### src/rtl/ahb_pixel_slave_pkg.sv
// Shared encodings, register map and responder state type for the AHB pixel slave.
package ahb_pixel_pkg;

  localparam logic [1:0] HTRANS_IDLE   = 2'b00;
  localparam logic [1:0] HTRANS_BUSY   = 2'b01;
  localparam logic [1:0] HTRANS_NONSEQ = 2'b10;
  localparam logic [1:0] HTRANS_SEQ    = 2'b11;

  localparam logic HRESP_OKAY  = 1'b0;
  localparam logic HRESP_ERROR = 1'b1;

  localparam logic [2:0] HSIZE_WORD = 3'b010;

  localparam logic [7:0] OFF_CTRL   = 8'h00;
  localparam logic [7:0] OFF_STATUS = 8'h04;
  localparam logic [7:0] OFF_DATA   = 8'h08;
  localparam logic [7:0] OFF_OVFCNT = 8'h0C;
  localparam logic [7:0] OFF_THRESH = 8'h10;

  localparam int STAT_EMPTY     = 0;
  localparam int STAT_FULL      = 1;
  localparam int STAT_OVF       = 2;
  localparam int STAT_LEVEL_LSB = 8;

  typedef enum logic [2:0] {
    RS_IDLE,
    RS_DATA,
    RS_WAIT,
    RS_ERR1,
    RS_ERR2
  } resp_state_t;

endpackage

### src/rtl/ahb_pixel_slave_if.sv
// AHB-Lite bus bundle between the MSS fabric master and the pixel slave.
interface ahb_pixel_slave_if #(
  parameter int ADDR_W = 8
) ();
  logic              HSEL;
  logic [ADDR_W-1:0] HADDR;
  logic [1:0]        HTRANS;
  logic              HWRITE;
  logic [2:0]        HSIZE;
  logic [31:0]       HWDATA;
  logic              HREADYIN;
  logic [31:0]       HRDATA;
  logic              HREADYOUT;
  logic              HRESP;

  modport master (
    output HSEL, HADDR, HTRANS, HWRITE, HSIZE, HWDATA, HREADYIN,
    input  HRDATA, HREADYOUT, HRESP
  );

  modport slave (
    input  HSEL, HADDR, HTRANS, HWRITE, HSIZE, HWDATA, HREADYIN,
    output HRDATA, HREADYOUT, HRESP
  );
endinterface

### src/rtl/ahb_pixel_slave_sync_fifo.sv
// First-word fall-through synchronous FIFO; a push while full only lands if a pop frees a slot.
module sync_fifo #(
  parameter  int DEPTH  = 16,
  parameter  int DATA_W = 32,
  localparam int AW     = $clog2(DEPTH),
  localparam int LW     = AW + 1
) (
  input  logic              clk,
  input  logic              rst,
  input  logic              push,
  input  logic              pop,
  input  logic              flush,
  input  logic [DATA_W-1:0] din,
  output logic [DATA_W-1:0] dout,
  output logic              full,
  output logic              empty,
  output logic [LW-1:0]     level
);
  logic [DATA_W-1:0] mem [DEPTH];
  logic [AW-1:0]     rd_ptr;
  logic [AW-1:0]     wr_ptr;
  logic              do_push;
  logic              do_pop;

  assign empty   = (level == '0);
  assign full    = (level == LW'(DEPTH));
  assign do_pop  = pop & ~empty;
  assign do_push = push & (~full | do_pop);
  assign dout    = mem[rd_ptr];

  always_ff @(posedge clk or posedge rst) begin
    if (rst) begin
      rd_ptr <= '0;
      wr_ptr <= '0;
      level  <= '0;
    end else if (flush) begin
      rd_ptr <= '0;
      wr_ptr <= '0;
      level  <= '0;
    end else begin
      if (do_push) wr_ptr <= wr_ptr + 1'b1;
      if (do_pop)  rd_ptr <= rd_ptr + 1'b1;
      level <= level + LW'(do_push) - LW'(do_pop);
    end
  end

  always_ff @(posedge clk) begin
    if (do_push & ~flush) mem[wr_ptr] <= din;
  end
endmodule

### src/rtl/ahb_pixel_slave.sv
// AHB-Lite responder exposing CTRL/STATUS/THRESH/OVFCNT and a pop window onto the pixel FIFO.
module ahb_pixel_slave
  import ahb_pixel_pkg::*;
#(
  parameter int FIFO_DEPTH = 16,
  parameter int TIMEOUT    = 16,
  parameter int ADDR_W     = 8
) (
  input  logic                    FAB_CLK,
  input  logic                    SYSRESET,
  ahb_pixel_slave_if.slave        ahb,
  input  logic                    pix_valid,
  input  logic [31:0]             pix_data,
  output logic                    ctrl_enable,
  output logic                    irq
);
  localparam int LW = $clog2(FIFO_DEPTH) + 1;

  resp_state_t       state;
  logic [ADDR_W-1:0] addr_p1;
  logic              write_p1;
  logic [7:0]        wcnt;
  logic [7:0]        thresh;
  logic              ovf;
  logic [15:0]       ovfcnt;

  logic              accept;
  logic              addr_err;
  logic              in_dphase;
  logic              rd_fifo;
  logic              stall;
  logic              timeout;
  logic              reg_wr;
  logic              clear;
  logic              push_req;
  logic              fifo_pop;
  logic              drop;
  logic              fifo_full;
  logic              fifo_empty;
  logic [LW-1:0]     level;
  logic [31:0]       fifo_head;
  logic [31:0]       status;

  sync_fifo #(.DEPTH(FIFO_DEPTH), .DATA_W(32)) u_fifo (
    .clk   (FAB_CLK),
    .rst   (SYSRESET),
    .push  (push_req),
    .pop   (fifo_pop),
    .flush (clear),
    .din   (pix_data),
    .dout  (fifo_head),
    .full  (fifo_full),
    .empty (fifo_empty),
    .level (level)
  );

  assign accept    = ahb.HSEL & ahb.HTRANS[1] & ahb.HREADYIN;
  assign in_dphase = (state == RS_DATA) || (state == RS_WAIT);
  assign rd_fifo   = in_dphase & ~write_p1 & (addr_p1 == ADDR_W'(OFF_DATA));
  assign stall     = rd_fifo & fifo_empty;
  assign fifo_pop  = rd_fifo & ~fifo_empty;
  assign push_req  = pix_valid & ctrl_enable;
  // A push arriving on the last allowed wait cycle rescues the read.
  assign timeout   = stall & (wcnt == 8'(TIMEOUT - 1)) & ~push_req;
  assign reg_wr    = (state == RS_DATA) & write_p1;
  assign clear     = reg_wr & (addr_p1 == ADDR_W'(OFF_CTRL)) & ahb.HWDATA[1];
  assign drop      = push_req & fifo_full & ~fifo_pop & ~clear;

  assign ahb.HREADYOUT = ~((state == RS_ERR1) | stall);
  assign ahb.HRESP     = ((state == RS_ERR1) || (state == RS_ERR2)) ? HRESP_ERROR : HRESP_OKAY;

  // Legality is fully known in the address phase.
  always_comb begin
    addr_err = 1'b0;
    case (ahb.HADDR)
      ADDR_W'(OFF_CTRL), ADDR_W'(OFF_THRESH):                   addr_err = 1'b0;
      ADDR_W'(OFF_STATUS), ADDR_W'(OFF_DATA), ADDR_W'(OFF_OVFCNT): addr_err = ahb.HWRITE;
      default:                                                  addr_err = 1'b1;
    endcase
    if (ahb.HSIZE != HSIZE_WORD) addr_err = 1'b1;
  end

  always_comb begin
    status                 = 32'(level) << STAT_LEVEL_LSB;
    status[STAT_EMPTY]     = fifo_empty;
    status[STAT_FULL]      = fifo_full;
    status[STAT_OVF]       = ovf;
    ahb.HRDATA             = '0;
    if (in_dphase & ~write_p1) begin
      case (addr_p1)
        ADDR_W'(OFF_CTRL):   ahb.HRDATA = {31'b0, ctrl_enable};
        ADDR_W'(OFF_STATUS): ahb.HRDATA = status;
        ADDR_W'(OFF_DATA):   ahb.HRDATA = fifo_empty ? '0 : fifo_head;
        ADDR_W'(OFF_OVFCNT): ahb.HRDATA = {16'b0, ovfcnt};
        ADDR_W'(OFF_THRESH): ahb.HRDATA = {24'b0, thresh};
        default:             ahb.HRDATA = '0;
      endcase
    end
  end

  always_ff @(posedge FAB_CLK or posedge SYSRESET) begin
    if (SYSRESET) begin
      state    <= RS_IDLE;
      addr_p1  <= '0;
      write_p1 <= 1'b0;
      wcnt     <= '0;
    end else if (state == RS_ERR1) begin
      state <= RS_ERR2;
    end else if (stall) begin
      if (timeout) begin
        state <= RS_ERR1;
      end else begin
        state <= RS_WAIT;
        wcnt  <= wcnt + 1'b1;
      end
    end else if (accept) begin
      addr_p1  <= ahb.HADDR;
      write_p1 <= ahb.HWRITE;
      wcnt     <= '0;
      state    <= addr_err ? RS_ERR1 : RS_DATA;
    end else begin
      state <= RS_IDLE;
    end
  end

  always_ff @(posedge FAB_CLK or posedge SYSRESET) begin
    if (SYSRESET) begin
      ctrl_enable <= 1'b0;
      thresh      <= '0;
      ovf         <= 1'b0;
      ovfcnt      <= '0;
      irq         <= 1'b0;
    end else begin
      if (reg_wr && addr_p1 == ADDR_W'(OFF_CTRL))   ctrl_enable <= ahb.HWDATA[0];
      if (reg_wr && addr_p1 == ADDR_W'(OFF_THRESH)) thresh      <= ahb.HWDATA[7:0];
      if (clear) begin
        ovf    <= 1'b0;
        ovfcnt <= '0;
      end else if (drop) begin
        ovf <= 1'b1;
        if (ovfcnt != 16'hFFFF) ovfcnt <= ovfcnt + 1'b1;
      end
      irq <= ctrl_enable & (thresh != '0) & (9'(level) >= {1'b0, thresh});
    end
  end
endmodule

### src/flat_wrapper.sv
// flat-port wrapper written by rule: the top's interface ports become plain ports
module ahb_pixel_slave_flat import ahb_pixel_pkg::*;
#(
  parameter int FIFO_DEPTH = 16,
  parameter int TIMEOUT    = 16,
  parameter int ADDR_W     = 8
)
  (FAB_CLK, SYSRESET, pix_valid, pix_data, ctrl_enable, irq, ahb_HSEL, ahb_HADDR, ahb_HTRANS, ahb_HWRITE, ahb_HSIZE, ahb_HWDATA, ahb_HREADYIN, ahb_HRDATA, ahb_HREADYOUT, ahb_HRESP);
  ahb_pixel_slave_if #(.ADDR_W(ADDR_W)) ahb_i ();
  input  logic FAB_CLK;
  input  logic SYSRESET;
  input  logic pix_valid;
  input  logic [31:0] pix_data;
  output logic ctrl_enable;
  output logic irq;
  input wire logic [$bits(ahb_i.HSEL)-1:0] ahb_HSEL;
  input wire logic [$bits(ahb_i.HADDR)-1:0] ahb_HADDR;
  input wire logic [$bits(ahb_i.HTRANS)-1:0] ahb_HTRANS;
  input wire logic [$bits(ahb_i.HWRITE)-1:0] ahb_HWRITE;
  input wire logic [$bits(ahb_i.HSIZE)-1:0] ahb_HSIZE;
  input wire logic [$bits(ahb_i.HWDATA)-1:0] ahb_HWDATA;
  input wire logic [$bits(ahb_i.HREADYIN)-1:0] ahb_HREADYIN;
  output wire logic [$bits(ahb_i.HRDATA)-1:0] ahb_HRDATA;
  output wire logic [$bits(ahb_i.HREADYOUT)-1:0] ahb_HREADYOUT;
  output wire logic [$bits(ahb_i.HRESP)-1:0] ahb_HRESP;
  assign ahb_i.HSEL = ahb_HSEL;
  assign ahb_i.HADDR = ahb_HADDR;
  assign ahb_i.HTRANS = ahb_HTRANS;
  assign ahb_i.HWRITE = ahb_HWRITE;
  assign ahb_i.HSIZE = ahb_HSIZE;
  assign ahb_i.HWDATA = ahb_HWDATA;
  assign ahb_i.HREADYIN = ahb_HREADYIN;
  assign ahb_HRDATA = ahb_i.HRDATA;
  assign ahb_HREADYOUT = ahb_i.HREADYOUT;
  assign ahb_HRESP = ahb_i.HRESP;
  ahb_pixel_slave #(.FIFO_DEPTH(FIFO_DEPTH), .TIMEOUT(TIMEOUT), .ADDR_W(ADDR_W)) u_core (.FAB_CLK(FAB_CLK), .SYSRESET(SYSRESET), .ahb(ahb_i), .pix_valid(pix_valid), .pix_data(pix_data), .ctrl_enable(ctrl_enable), .irq(irq));
endmodule
### config.mk
export PLATFORM = asap7
export DESIGN_NAME = ahb_pixel_slave_flat
export DESIGN_NICKNAME = d
export VERILOG_FILES = /design/src/rtl/ahb_pixel_slave_pkg.sv /design/src/rtl/ahb_pixel_slave_if.sv /design/src/rtl/ahb_pixel_slave_sync_fifo.sv /design/src/rtl/ahb_pixel_slave.sv /design/src/flat_wrapper.sv
export SDC_FILE = /design/constraint.sdc
export NUM_CORES = 1
export LEC_CHECK = 0
export BUFFER_PORTS_ARGS = -buffer_cell BUFx2_ASAP7_75t_R
export CAP_MARGIN = 20
export CELL_PAD_IN_SITES_DETAIL_PLACEMENT = 0
export CELL_PAD_IN_SITES_GLOBAL_PLACEMENT = 2
export CORE_AREA = 1 1 38.4 38.6
export CORNER = BC
export CTS_CLUSTER_DIAMETER = 50
export DETAILED_ROUTE_END_ITERATION = 8
export DIE_AREA = 0 0 39.4 39.6
export MAX_ROUTING_LAYER = M5
export PLACE_DENSITY = 0.75
export SLEW_MARGIN = 20
export SYNTH_ARGS = -nofsm -noshare
export SYNTH_HDL_FRONTEND = slang
export SYNTH_HIERARCHICAL = 1
export SYNTH_MINIMUM_KEEP_SIZE = 0
export SYNTH_SLANG_ARGS = --single-unit
### constraint.sdc
# times in ps, capacitances in fF
create_clock -name FAB_CLK -period 370 [get_ports FAB_CLK]
set_clock_uncertainty 20 [all_clocks]
set_input_delay 55.5 -clock FAB_CLK [delete_from_list [all_inputs] [get_ports FAB_CLK]]
set_output_delay 55.5 -clock FAB_CLK [all_outputs]
set_load 2 [all_outputs]
# Word-level counts from Yosys, hierarchy flattened
# Memories as Yosys holds them, arrays and structs flattened.
# Cells that the tools add are included.
[op_classes]
muxes = 26
addsub = 6
n_reduce_logical = 18
order_cmp = 1
n_eq_ne = 17
n_bitwise = 31
[op_table]
columns = ["op", "count"]
rows = [
  ["$pmux 32 s5", 1],
  ["$mux 32", 2],
  ["$mux 16", 3],
  ["$eq 8x4->1 const B", 5],
  ["$mux 8", 3],
  ["$and 1x1->1", 20],
  ["$add 16x1->16 const B", 1],
  ["$eq 8x3->1 const B", 2],
  ["$eq 8x5->1 const B", 2],
  ["$logic_not 8->1", 2],
  ["$mux 4", 4],
  ["$ne 16x16->1 const B", 1],
  ["$reduce_bool 2->1", 5],
  ["$mux 3", 3],
  ["$not 1->1", 9],
  ["$add 4x1->4 const B", 2],
  ["$add 8x1->8 const B", 1],
  ["$ge 5x8->1", 1],
  ["$reduce_bool 8->1", 1],
  ["$mux 1", 7],
  ["$eq 3x2->1 const B", 2],
  ["$reduce_and 3->1", 2],
  ["$add 5x1->5", 1],
  ["$eq 5x5->1 const B", 1],
  ["other kinds (15)", 18],
]
[totals]
reg_bits = 60
ram_bits = 512
elab_cells = 112
out_inout_bits = 36
inputBits = 83
mem_count = 1
[memory_table]
columns = ["name", "words", "word_bits", "read_ports", "rd_ports_with_merged_regs", "write_ports", "line_no", "source"]
rows = [
  ["u_core.u_fifo.mem", 16, 32, 1, 0, 1, "ahb_pixel_slave_sync_fifo.sv:19", "logic [DATA_W-1:0] mem [DEPTH];"],
]

# Depth between registers and ports, before layout
# Gate-level depths: netlist of run 1.
[depth]
word_depth = 11
ltp_mapped = 15
mapped_depth_nobuf = 11

# Hierarchy
# The synthesis of run 1 kept the hierarchy.
[by_module_without_submodules]
columns = ["module", "seq_area_each_um2", "cells_each", "area_per_inst_um2", "instances"]
rows = [
  ["sync_fifo", 154.227, 2910, 367.329, 1],
  ["ahb_pixel_slave", 17.817, 368, 47.910, 1],
]

# Worst setup path before layout of run 1
# Ideal clock, no wire load.
[synth_path]
kind = "register -> register"
startpoint = "register u_core.u_fifo.level[1]"
endpoint = "register u_core.u_fifo.level[4]"
period_less_slack_ps = 399.5
stages_incl_launch_ff = 16
slack_ps = -29.5
setup_ps = 14.6
t_arrival_ps = 364.9
t_required_ps = 335.4
path_buffers = 4
path_cell_list = "DFFASRHQNx1 > BUFx3 > AND5x1 > INVx1 > BUFx2 > AND3x1 > BUFx2 > BUFx2 > INVx1 > NOR3x1 > INVx1 > FAx1 > OR4x1 > OA21x2 > XNOR2x2 > AND2x2"
[synth_between]
elab_chain_cells = 9
word_cells_on_any_way = 11
classes_between = "add/sub (2); eq/ne (1); mux (1); bitwise (6); reduce/logical (1)"
[synth_rtl]
columns = ["element", "line_no", "source"]
rows = [
  ["start, declared", "ahb_pixel_slave_sync_fifo.sv:17", "output logic [LW-1:0] level"],
  ["start signal, assigned", "ahb_pixel_slave_sync_fifo.sv:43", "level <= level + LW'(do_push) - LW'(do_pop);"],
  ["$logic_not 5->1 (*)", "ahb_pixel_slave_sync_fifo.sv:25", "assign empty = (level == '0);"],
  ["via u_core.fifo_empty", "ahb_pixel_slave.sv:39", "logic fifo_empty;"],
  ["$not 1->1 (*)", "ahb_pixel_slave.sv:61", "assign fifo_pop = rd_fifo & ~fifo_empty;"],
  ["$and 1x1->1 (*)", "ahb_pixel_slave.sv:61", ""],
  ["via u_core.fifo_pop", "ahb_pixel_slave.sv:36", "logic fifo_pop;"],
  ["$and 1x1->1 (*)", "ahb_pixel_slave_sync_fifo.sv:27", "assign do_pop = pop & ~empty;"],
  ["$or 1x1->1", "ahb_pixel_slave_sync_fifo.sv:28", "assign do_push = push & (~full | do_pop);"],
  ["$and 1x1->1", "ahb_pixel_slave_sync_fifo.sv:28", ""],
  ["$add 5x1->5", "ahb_pixel_slave_sync_fifo.sv:43", ""],
  ["$sub 5x1->5 (*)", "ahb_pixel_slave_sync_fifo.sv:43", ""],
  ["$mux 5 (*)", "ahb_pixel_slave_sync_fifo.sv:36", "end else if (flush) begin"],
]
# Mark *: on every way through the listed nets, which the timed path passes. The rest lies on a longest branch.
# A chain may end at the register's enable or synchronous reset.

# Worst setup path in the final report of run 1
[layout_path]
startpoint = "register u_core.u_fifo.rd_ptr[0]"
endpoint = "output port ahb_HRDATA[15]"
[layout_between]
elab_chain_cells = 4
[layout_rtl]
columns = ["element", "line_no", "source"]
rows = [
  ["start, declared", "ahb_pixel_slave_sync_fifo.sv:20", "logic [AW-1:0] rd_ptr;"],
  ["start signal, assigned", "ahb_pixel_slave_sync_fifo.sv:42", "if (do_pop) rd_ptr <= rd_ptr + 1'b1;"],
  ["$mem_v2 16x32", "--", ""],
  ["via u_core.fifo_head[15]", "ahb_pixel_slave.sv:41", "logic [31:0] fifo_head;"],
  ["$mux 32", "ahb_pixel_slave.sv:93", "ADDR_W'(OFF_DATA): ahb.HRDATA = fifo_empty ? '0 : fifo_head;"],
  ["$pmux 32 s5", "ahb_pixel_slave.sv:90", "case (addr_p1)"],
  ["$mux 32", "ahb_pixel_slave.sv:89", "if (in_dphase & ~write_p1) begin"],
  ["end, declared", "flat_wrapper.sv:23", "output wire logic [$bits(ahb_i.HRDATA)-1:0] ahb_HRDATA;"],
]
# The timed path passes the listed nets, and every way through them passes these cells.

==> results of run 1 <==
[synthesized netlist by cell type, drive strengths merged, types with 26 or more instances]
cell,count,share of area
OA211,259,0.073
AO21,527,0.11
INV,418,0.044
DFFASRHQN,60,0.055
OA33,64,0.022
OR3,28,0.0060
NOR2,26,0.0055
OA21,31,0.0076
BUF,316,0.058
AOI21,390,0.11
AND2,87,0.018
NAND2,284,0.060
DFFHQN,512,0.36
AND3,151,0.032
[power groups by stage]
stage | logic (W) | registers, W | clock network (W)
2_1_floorplan | 0.000577 | 0.00266 | 0
3_3_place_gp | 0.000666 | 0.00266 | 0
3_5_place_dp | 0.000670 | 0.00267 | 0
4_1_cts | 0.000718 | 0.00259 | 0.00188
5_1_grt | 0.000756 | 0.00259 | 0.00194
6_report | 0.000723 | 0.00258 | 0.00186
[what timing repair did]
| item | 4_1_cts | 5_1_grt |
|---|---|---|
| setup buffers | 17 | 10 |
| gates resized for setup | 144 | 67 |
| hold buffers | 173 | 0 |
| pin swaps | 17 | 36 |
| gates cloned | 10 | 15 |
| setup endpoints to repair | 33 | 33 |
| hold endpoints to repair | 602 | 0 |
[flip-flops by register name (all words and copies together), names as in the netlist, 3 cells and up]
signal	cells
u_core/u_fifo/mem	512
u_core/ovfcnt	16
u_core/addr_p1	8
u_core/thresh	8
u_core/wcnt	8
u_core/u_fifo/level	5
u_core/u_fifo/rd_ptr	4
u_core/u_fifo/wr_ptr	4
u_core/state	3
[critical path: cells and delay by family (launching register included)]
kind | cells | cell delay, ps
AOI/OAI and AO/OA | 3 | 91
buffers and inverters | 5 | 66
DFF | 1 | 43
and+or+nand+nor | 2 | 33
[cell type report]
class | instances | share of cell area
inverters | 418 | 0.0394
clock buffers | 51 | 0.0273
clock inverters | 7 | 0.00140
multi-input cells | 1970 | 0.434
tie cells | 60 | 0.00560
flip-flops and latches | 572 | 0.367
repair buffers | 471 | 0.103
well taps | 346 | 0.0215
[routing by layer]
| layer | global-route usage | up-vias | part of all wire |
|---|---|---|---|
| M7 | - | - | 0 |
| M6 | - | 0 | 0 |
| M5 | 0.00896 | 0 | 0.014 |
| M4 | 0.0151 | 137 | 0.071 |
| M3 | 0.180 | 1430 | 0.48 |
| M2 | 0.221 | 18200 | 0.43 |
| M1 | - | 11700 | - |
[through the flow]
step	setup WS, ps	utilization	hold slack, ps	area (µm²)	TNS (ps)
detailed placement	21.3	0.308	20.1	429	0
global placement	22.4	0.308	19.6	429	0
floorplan	1.40	-	18.1	418	0
global route	-49.4	0.336	0.256	468	-1207
finish	-38.5	0.336	5.22	468	-871
CTS	-38.6	0.333	0.00208	463	-1009
[worst min-delay path by stage]
stage	from	end	slack [ps]	cells past startpoint
3_3_place_gp	u_core/ovf	u_core/ovf	20	1
3_5_place_dp	u_core/ovf	u_core/ovf	20	1
6_report	pix_data[0]	u_core/u_fifo/mem[13][0]	5	5
5_1_grt	pix_data[22]	u_core/u_fifo/mem[13][22]	0.3	5
4_1_cts	pix_data[23]	u_core/u_fifo/mem[10][23]	0.002	4
2_1_floorplan	u_core/ovf	u_core/ovf	18	1
[cell usage in the layout, fill, tap and decap left out, types with 9 or more instances in the layout]
| cell | count |
|---|---|
| AND2x4 | 27 |
| NAND2x1 | 277 |
| BUFx4f | 14 |
| OR4x1 | 16 |
| OA33x2 | 64 |
| AO21x1 | 526 |
| AOI21x1 | 390 |
| BUFx12f | 26 |
| TIEHIx1 | 60 |
| BUFx6f | 73 |
| DFFASRHQNx1 | 60 |
| BUFx16f | 29 |
| NOR2x1 | 26 |
| OR3x1 | 26 |
| BUFx3 | 112 |
| AO32x1 | 17 |
| BUFx2 | 249 |
| AND3x1 | 147 |
| DFFHQNx1 | 512 |
| OA211x2 | 259 |
| INVx1 | 413 |
| OA21x2 | 31 |
| OAI21x1 | 9 |
| AND5x1 | 9 |
| AND2x2 | 60 |
[kinds of logic after synthesis]
kind of cell	count (synthesis)	synth area share
AOI/OAI and AO/OA	1320	0.340
xor gates and xnor gates	11	0.00425
adders and majority gates	3	0.00112
buffers and inverters	734	0.102
DFF	572	0.414
other	2	0.000211
and+or+nand+nor	636	0.138
==> parameters.txt, run 1 <==
Parameter                              Value

CTS
  Clock root cell ... BUFx8
  Number of buffers between clock root and the deepest sink ... 3
  Number of H-tree branching levels ... 1
  Number of buffers created by CTS ... 31
  # clock sinks ... 572
  Worst-Skew Late Latency ... 83 ps
  Clock-pin slew reported for the worst setup and hold paths after clock tree synthesis ... 15 ps
  TritonCTS clock tree ... done

Layout
  Layout fillers ... 6575
  Count of placed standard cells in the final layout, fillers left out ... 3895
  Layout net count ... between 3000 and 4000
  Area growth, synth to finish ... 12.8%
  Antenna diodes ... 0
  Share of final-layout standard cells stronger than drive strength 1 ... 0.290
  Area taken by flip-flops and latches ... 172 µm²
  Total area of multi-input combinational cells ... ~200 µm²

Power
  Internal cell power ... 0.00380 W
  Sequential Power Share ... 0.500
  Leakage power of the design ... 345 nW
  Maximum vdd ir drop ... about 5.3 mV
  Net switching share of the total power ... 0.264
  Clock share of power ... 0.360
  Power per cell area ... 11000 nW/µm²
  Power, Total ... 0.00517 W
  Share of total power in combinational logic ... 0.140
  Net switching power ... between 0.001 and 0.0015 W

Synthesis
  Post-synthesis area per instance ... 0.127 µm²
  Async set-reset flop share out of synthesis ... 0.105
  Count of state elements after synthesis ... 572
  Sequential cell area fraction in the yosys report ... 0.414
  Warnings from Yosys ... 34
  Distinct cell type count after synthesis ... 42
  Area of the mapped netlist ... approximately 420 µm²
  Post-Synthesis Cells ... 3278
  Flip-flop cell with the highest count after synthesis ... DFFHQNx1

Worst setup path
  R2r worst-path depth ... 10
  List of cells traversed by the critical path ... BUFx6f -> INVx6 -> BUFx6f -> BUFx12f -> OA211x2 -> OA33x2 -> AND2x4 -> AO32x1 -> AND2x2 -> BUFx3
  Max stage delay cell, worst path ... DFFASRHQNx1
  Data arrival time of the critical path ... 333 ps
  Start point of the critical path ... u_core/u_fifo/rd_ptr[0]
  Worst setup SP type ... flop
  Required time of the worst setup path ... 295 ps
  Stage delay of the slowest cell on the critical path ... 43 ps
  End of the worst register-to-register path ... u_core/u_fifo/mem[9][29]
  Critical path destination ... ahb_HRDATA[15]
  Largest fanout on the critical path ... 23
  Cell with the most instances on the worst path ... BUFx6f
  Minimum setup slack among reg-to-reg paths ... 12 ps
  Source of the worst register-to-register timing path ... u_core/addr_p1[7]
  Kind of end point of the critical path ... output pin
  Worst Path Class, Setup ... reg2out

STA
  Count of final setup violators ... 32
  Post-route worst setup slack ... -38.5 ps
  Time the final worst path needs with I/O delays and setup ... 409 ps
  Tcrit/Tclk final ... 1.10
  Hold violation total from the final report ... 0
  Setup repair after global routing missed its margin ... true
  Number of pins with negative max-slew slack in the final report ... 0
  Slew at the pin closest to its max-slew limit ... 156 ps
  Maximum clock frequency ... 2450 MHz
  Max_slew headroom ... 0.513

Job
  Number of violations of the max-capacitance limit ... 0

Global route
  Via count of the first global-routing pass ... 26900
  Remaining global-route overflow ... 0
  First-pass GRT wire length ... 17.0 mm
  Overall track demand over capacity in global routing ... 0.114
  Maximum number of pins on one net before global-route repair ... 60

Placed design
  Number of I/O port buffers ... 93
  Detailed Place HPWL ... 7.16 mm
  Number of placed instances, taps included ... around 3600
  Routability cong. ... 0.601

Route
  Remaining design rule violation count ... 0
  Number of vias per cell after detailed routing ... 8.07
  DRC marker count from the first detailed-route iteration ... 782
  Wire length per cell ... 3.10 µm
  Number of antenna-violating nets in the routed design ... 0
  WL final ... 12.1 mm
  M2 Wirelength ... 5.21 mm
  Router iterations before antenna repair ... 5
  Wire length on M4 ... approximately 860 µm
  Wire length on M3 ... approximately 5.8 mm
  Total vias in the final route ... 31400

Run status
  Result of the run ... finished with violations
  Violated checks ... setup timing

Die
  Floorplan row count ... 138
  Die Area ... 1560 µm²
  Die X-Extent ... 39.4 µm
  Core area ... 1390 µm²
  Overall die height ... slightly below 40 µm
  Num ports ... 119
  Initial standard-cell utilization of the core ... 0.298

Min path
  Worst hold path class ... in2reg
Note: power is estimated with default switching activity, not from simulation.
==> run 2: changes to the inputs <==
- CTS_BUF_LIST: unset -> BUFx8_ASAP7_75t_R BUFx16f_ASAP7_75t_R
- CTS_CLUSTER_DIAMETER: 50 -> unset
==> parameters.txt, run 2 (synthesis results as in run 1) <==
Parameter                              Value

Die
  Overall die height ... 39.6 µm (unchanged)
  Floorplan row count ... 138 (unchanged)
  Core area ... 1390 µm² (unchanged)
  Die X-Extent ... 39.4 µm (unchanged)
  Initial standard-cell utilization of the core ... 0.298 (unchanged)
  Die Area ... 1560 µm² (unchanged)
  Num ports ... 119 (unchanged)

Worst setup path
  Source of the worst register-to-register timing path ... u_core/addr_p1[7]
  Worst setup SP type ... flop
  R2r worst-path depth ... 10 (unchanged)
  End of the worst register-to-register path ... u_core/u_fifo/mem[9][25]
  Start point of the critical path ... u_core/u_fifo/rd_ptr[1]
  Minimum setup slack among reg-to-reg paths ... 9 ps (-3 ps)
  Kind of end point of the critical path ... output pin
  Worst Path Class, Setup ... reg2out
  Required time of the worst setup path ... 295 ps (about the same)
  Critical path destination ... ahb_HRDATA[11]
  Largest fanout on the critical path ... 20 (-13%)
  Data arrival time of the critical path ... 329 ps (-4 ps)

Route
  Number of vias per cell after detailed routing ... 8.11 (+0.49%)
  Router iterations before antenna repair ... 4 (-1)
  Number of antenna-violating nets in the routed design ... 0 (unchanged)
  WL final ... 12.0 mm (-0.18%)
  Remaining design rule violation count ... 0 (unchanged)
  Total vias in the final route ... 31600 (+0.38%)
  DRC marker count from the first detailed-route iteration ... 776 (-0.77%)
  Wire length per cell ... 3.10 µm (about the same)

CTS
  Number of buffers created by CTS ... 31 (unchanged)
  Clock root cell ... BUFx8
  TritonCTS clock tree ... done
  Number of buffers between clock root and the deepest sink ... 3 (unchanged)
  # clock sinks ... 572 (unchanged)
  Number of H-tree branching levels ... 1 (unchanged)
  Clock-pin slew reported for the worst setup and hold paths after clock tree synthesis ... 15 ps (about the same)
  Worst-Skew Late Latency ... 83 ps (about the same)

Global route
  Maximum number of pins on one net before global-route repair ... 60 (unchanged)
  First-pass GRT wire length ... 17.0 mm (about the same)
  Remaining global-route overflow ... 0 (unchanged)
  Overall track demand over capacity in global routing ... 0.114 (-0.000197)
  Via count of the first global-routing pass ... 26900 (+0.12%)

STA
  Count of final setup violators ... 32 (unchanged)
  Time the final worst path needs with I/O delays and setup ... 405 ps (-3.60 ps)
  Maximum clock frequency ... 2470 MHz (+0.89%)
  Number of pins with negative max-slew slack in the final report ... 0 (unchanged)
  Hold Slack ... 4.97 ps (-0.247 ps)
  Slew at the pin closest to its max-slew limit ... 151 ps (-4.97 ps)
  Setup repair after global routing missed its margin ... true
  Hold violation total from the final report ... 0 (unchanged)
  Tcrit/Tclk final ... 1.09 (-0.00972)
  Post-route worst setup slack ... -34.9 ps (+3.60 ps)
  Max_slew headroom ... 0.529 (+0.0155)

Layout
  Area growth, synth to finish ... 12.2%
  Antenna diodes ... 0 (unchanged)
  Layout net count ... 3604 (-0.11%)
  Register containing the most flip-flops in the final layout ... u_core/u_fifo/mem
  Most frequent standard cell in the layout excluding fill and tap cells ... AO21x1
  Leading cell types in the layout, fill and taps excluded ... AO21x1, DFFHQNx1, INVx1
  Max FFs per register ... 512 (unchanged)
  Share of final-layout standard cells stronger than drive strength 1 ... 0.285 (-0.00447)
  Layout fillers ... 6585 (+0.15%)
  Final Cell Area ... 466 µm² (-0.49%)
  Registers with the most flip-flops ... u_core/u_fifo/mem: 512 flops, u_core/ovfcnt: 16 flops
  Count of placed standard cells in the final layout, fillers left out ... 3891 (-0.10%)

Placed design
  Detailed Place HPWL ... 7.16 mm (unchanged)
  Number of I/O port buffers ... 93 (unchanged)
  Number of placed instances, taps included ... 3614 (unchanged)
  Placed instance area ... 429 µm² (unchanged)
  Routability cong. ... 0.601 (unchanged)

Run status
  Result of the run ... finished with violations
  Violated checks ... setup timing

Job
  Number of violations of the max-capacitance limit ... 0 (unchanged)

Power
  Leakage power of the design ... 342 nW (-0.81%)
  Maximum vdd ir drop ... 5.27 mV (-0.60%)
  Power per cell area ... 10800 nW/µm² (-2.4%)

Min path
  Worst hold path class ... in2reg
  Startpoint of the lowest-slack hold path ... pix_data[0]
==> run 2: cell count changes in the layout (fill, tap and decap cells not counted), moves of 2 or more <==
| cell | before | now |
|---|---|---|
| INVx1 | 413 | 426 |
| BUFx2 | 249 | 239 |
| AND2x2 | 60 | 63 |
| INVx2 | 3 | 7 |
| AND2x4 | 27 | 24 |
| BUFx12 | 5 | 1 |
| BUFx24 | 6 | 3 |
| BUFx4 | 4 | 2 |
| BUFx4f | 14 | 11 |
| BUFx16f | 29 | 32 |
==> run 2: worst min-delay path by stage <==
stage                                      endpoint  slack [ps]  cells past startpoint
after floorplan                          u_core/ovf          18                      1
after global placement                   u_core/ovf          20                      1
after detailed placement                 u_core/ovf          20                      1
after CTS                 u_core/u_fifo/mem[15][26]        0.06                      4
after global routing      u_core/u_fifo/mem[13][30]         0.4                      5
final                      u_core/u_fifo/mem[13][0]           5                      5
==> run 2: what timing repair did <==
item,in CTS,in global routing
hold endpoints to repair,602,0
setup buffers,17,9
hold buffers,172,0
cloned,10,14
pin swaps,17,36
resized for setup,144,59
endpoints found under the setup margin,33,33
==> run 2: critical path, cell delays in order, from the launching register on <==
cell and delay, ps:
DFFASRHQNx1 43, BUFx6f 18, BUFx12f 15, BUFx12f 22, NAND2x1 7, OA211x2 27
OA33x2 29, AND2x4 16, AO222x2 29, AND2x2 15, BUFx3 13
==> run 2: through the flow <==
step | power (W) | util | TNS [ps] | setup slack (ps)
CTS | 0.00503 | 0.332 | -1007 | -38.6
finish | 0.00502 | 0.335 | -848 | -34.9
global route | 0.00513 | 0.335 | -1184 | -43.8
detailed placement | 0.00334 | 0.308 | 0 | 21.3
global placement | 0.00333 | 0.308 | 0 | 22.4
floorplan | 0.00323 | - | 0 | 1.40
==> run 2: cell type report <==
class,instances,area [µm²],share of cell area
tap,346,10.1,0.0217
multi-input combinational,1970,203,0.436
sequential,572,172,0.369
timing repair buffer,467,47.8,0.103
clock inverter,24,1.46,0.00313
inverter,418,18.4,0.0395
clock buffer,34,10.5,0.0225
tie,60,2.62,0.00563
==> run 2: routing by layer <==
metal  global-route usage  vias up  wire length [µm]
M7                      -        -                 0
M2                  0.221    18200              5200
M3                  0.180     1571              5820
M1                      -    11700                 -
M4                 0.0148      124               861
M6                      -        0                 0
M5                0.00891        0               162
==> run 2: power breakdown <==
part           switching (W)  total (W)  internal (W)
Combinational       0.000376   0.000722      0.000345
Sequential          0.000113    0.00258       0.00247
Clock               0.000875    0.00171      0.000838
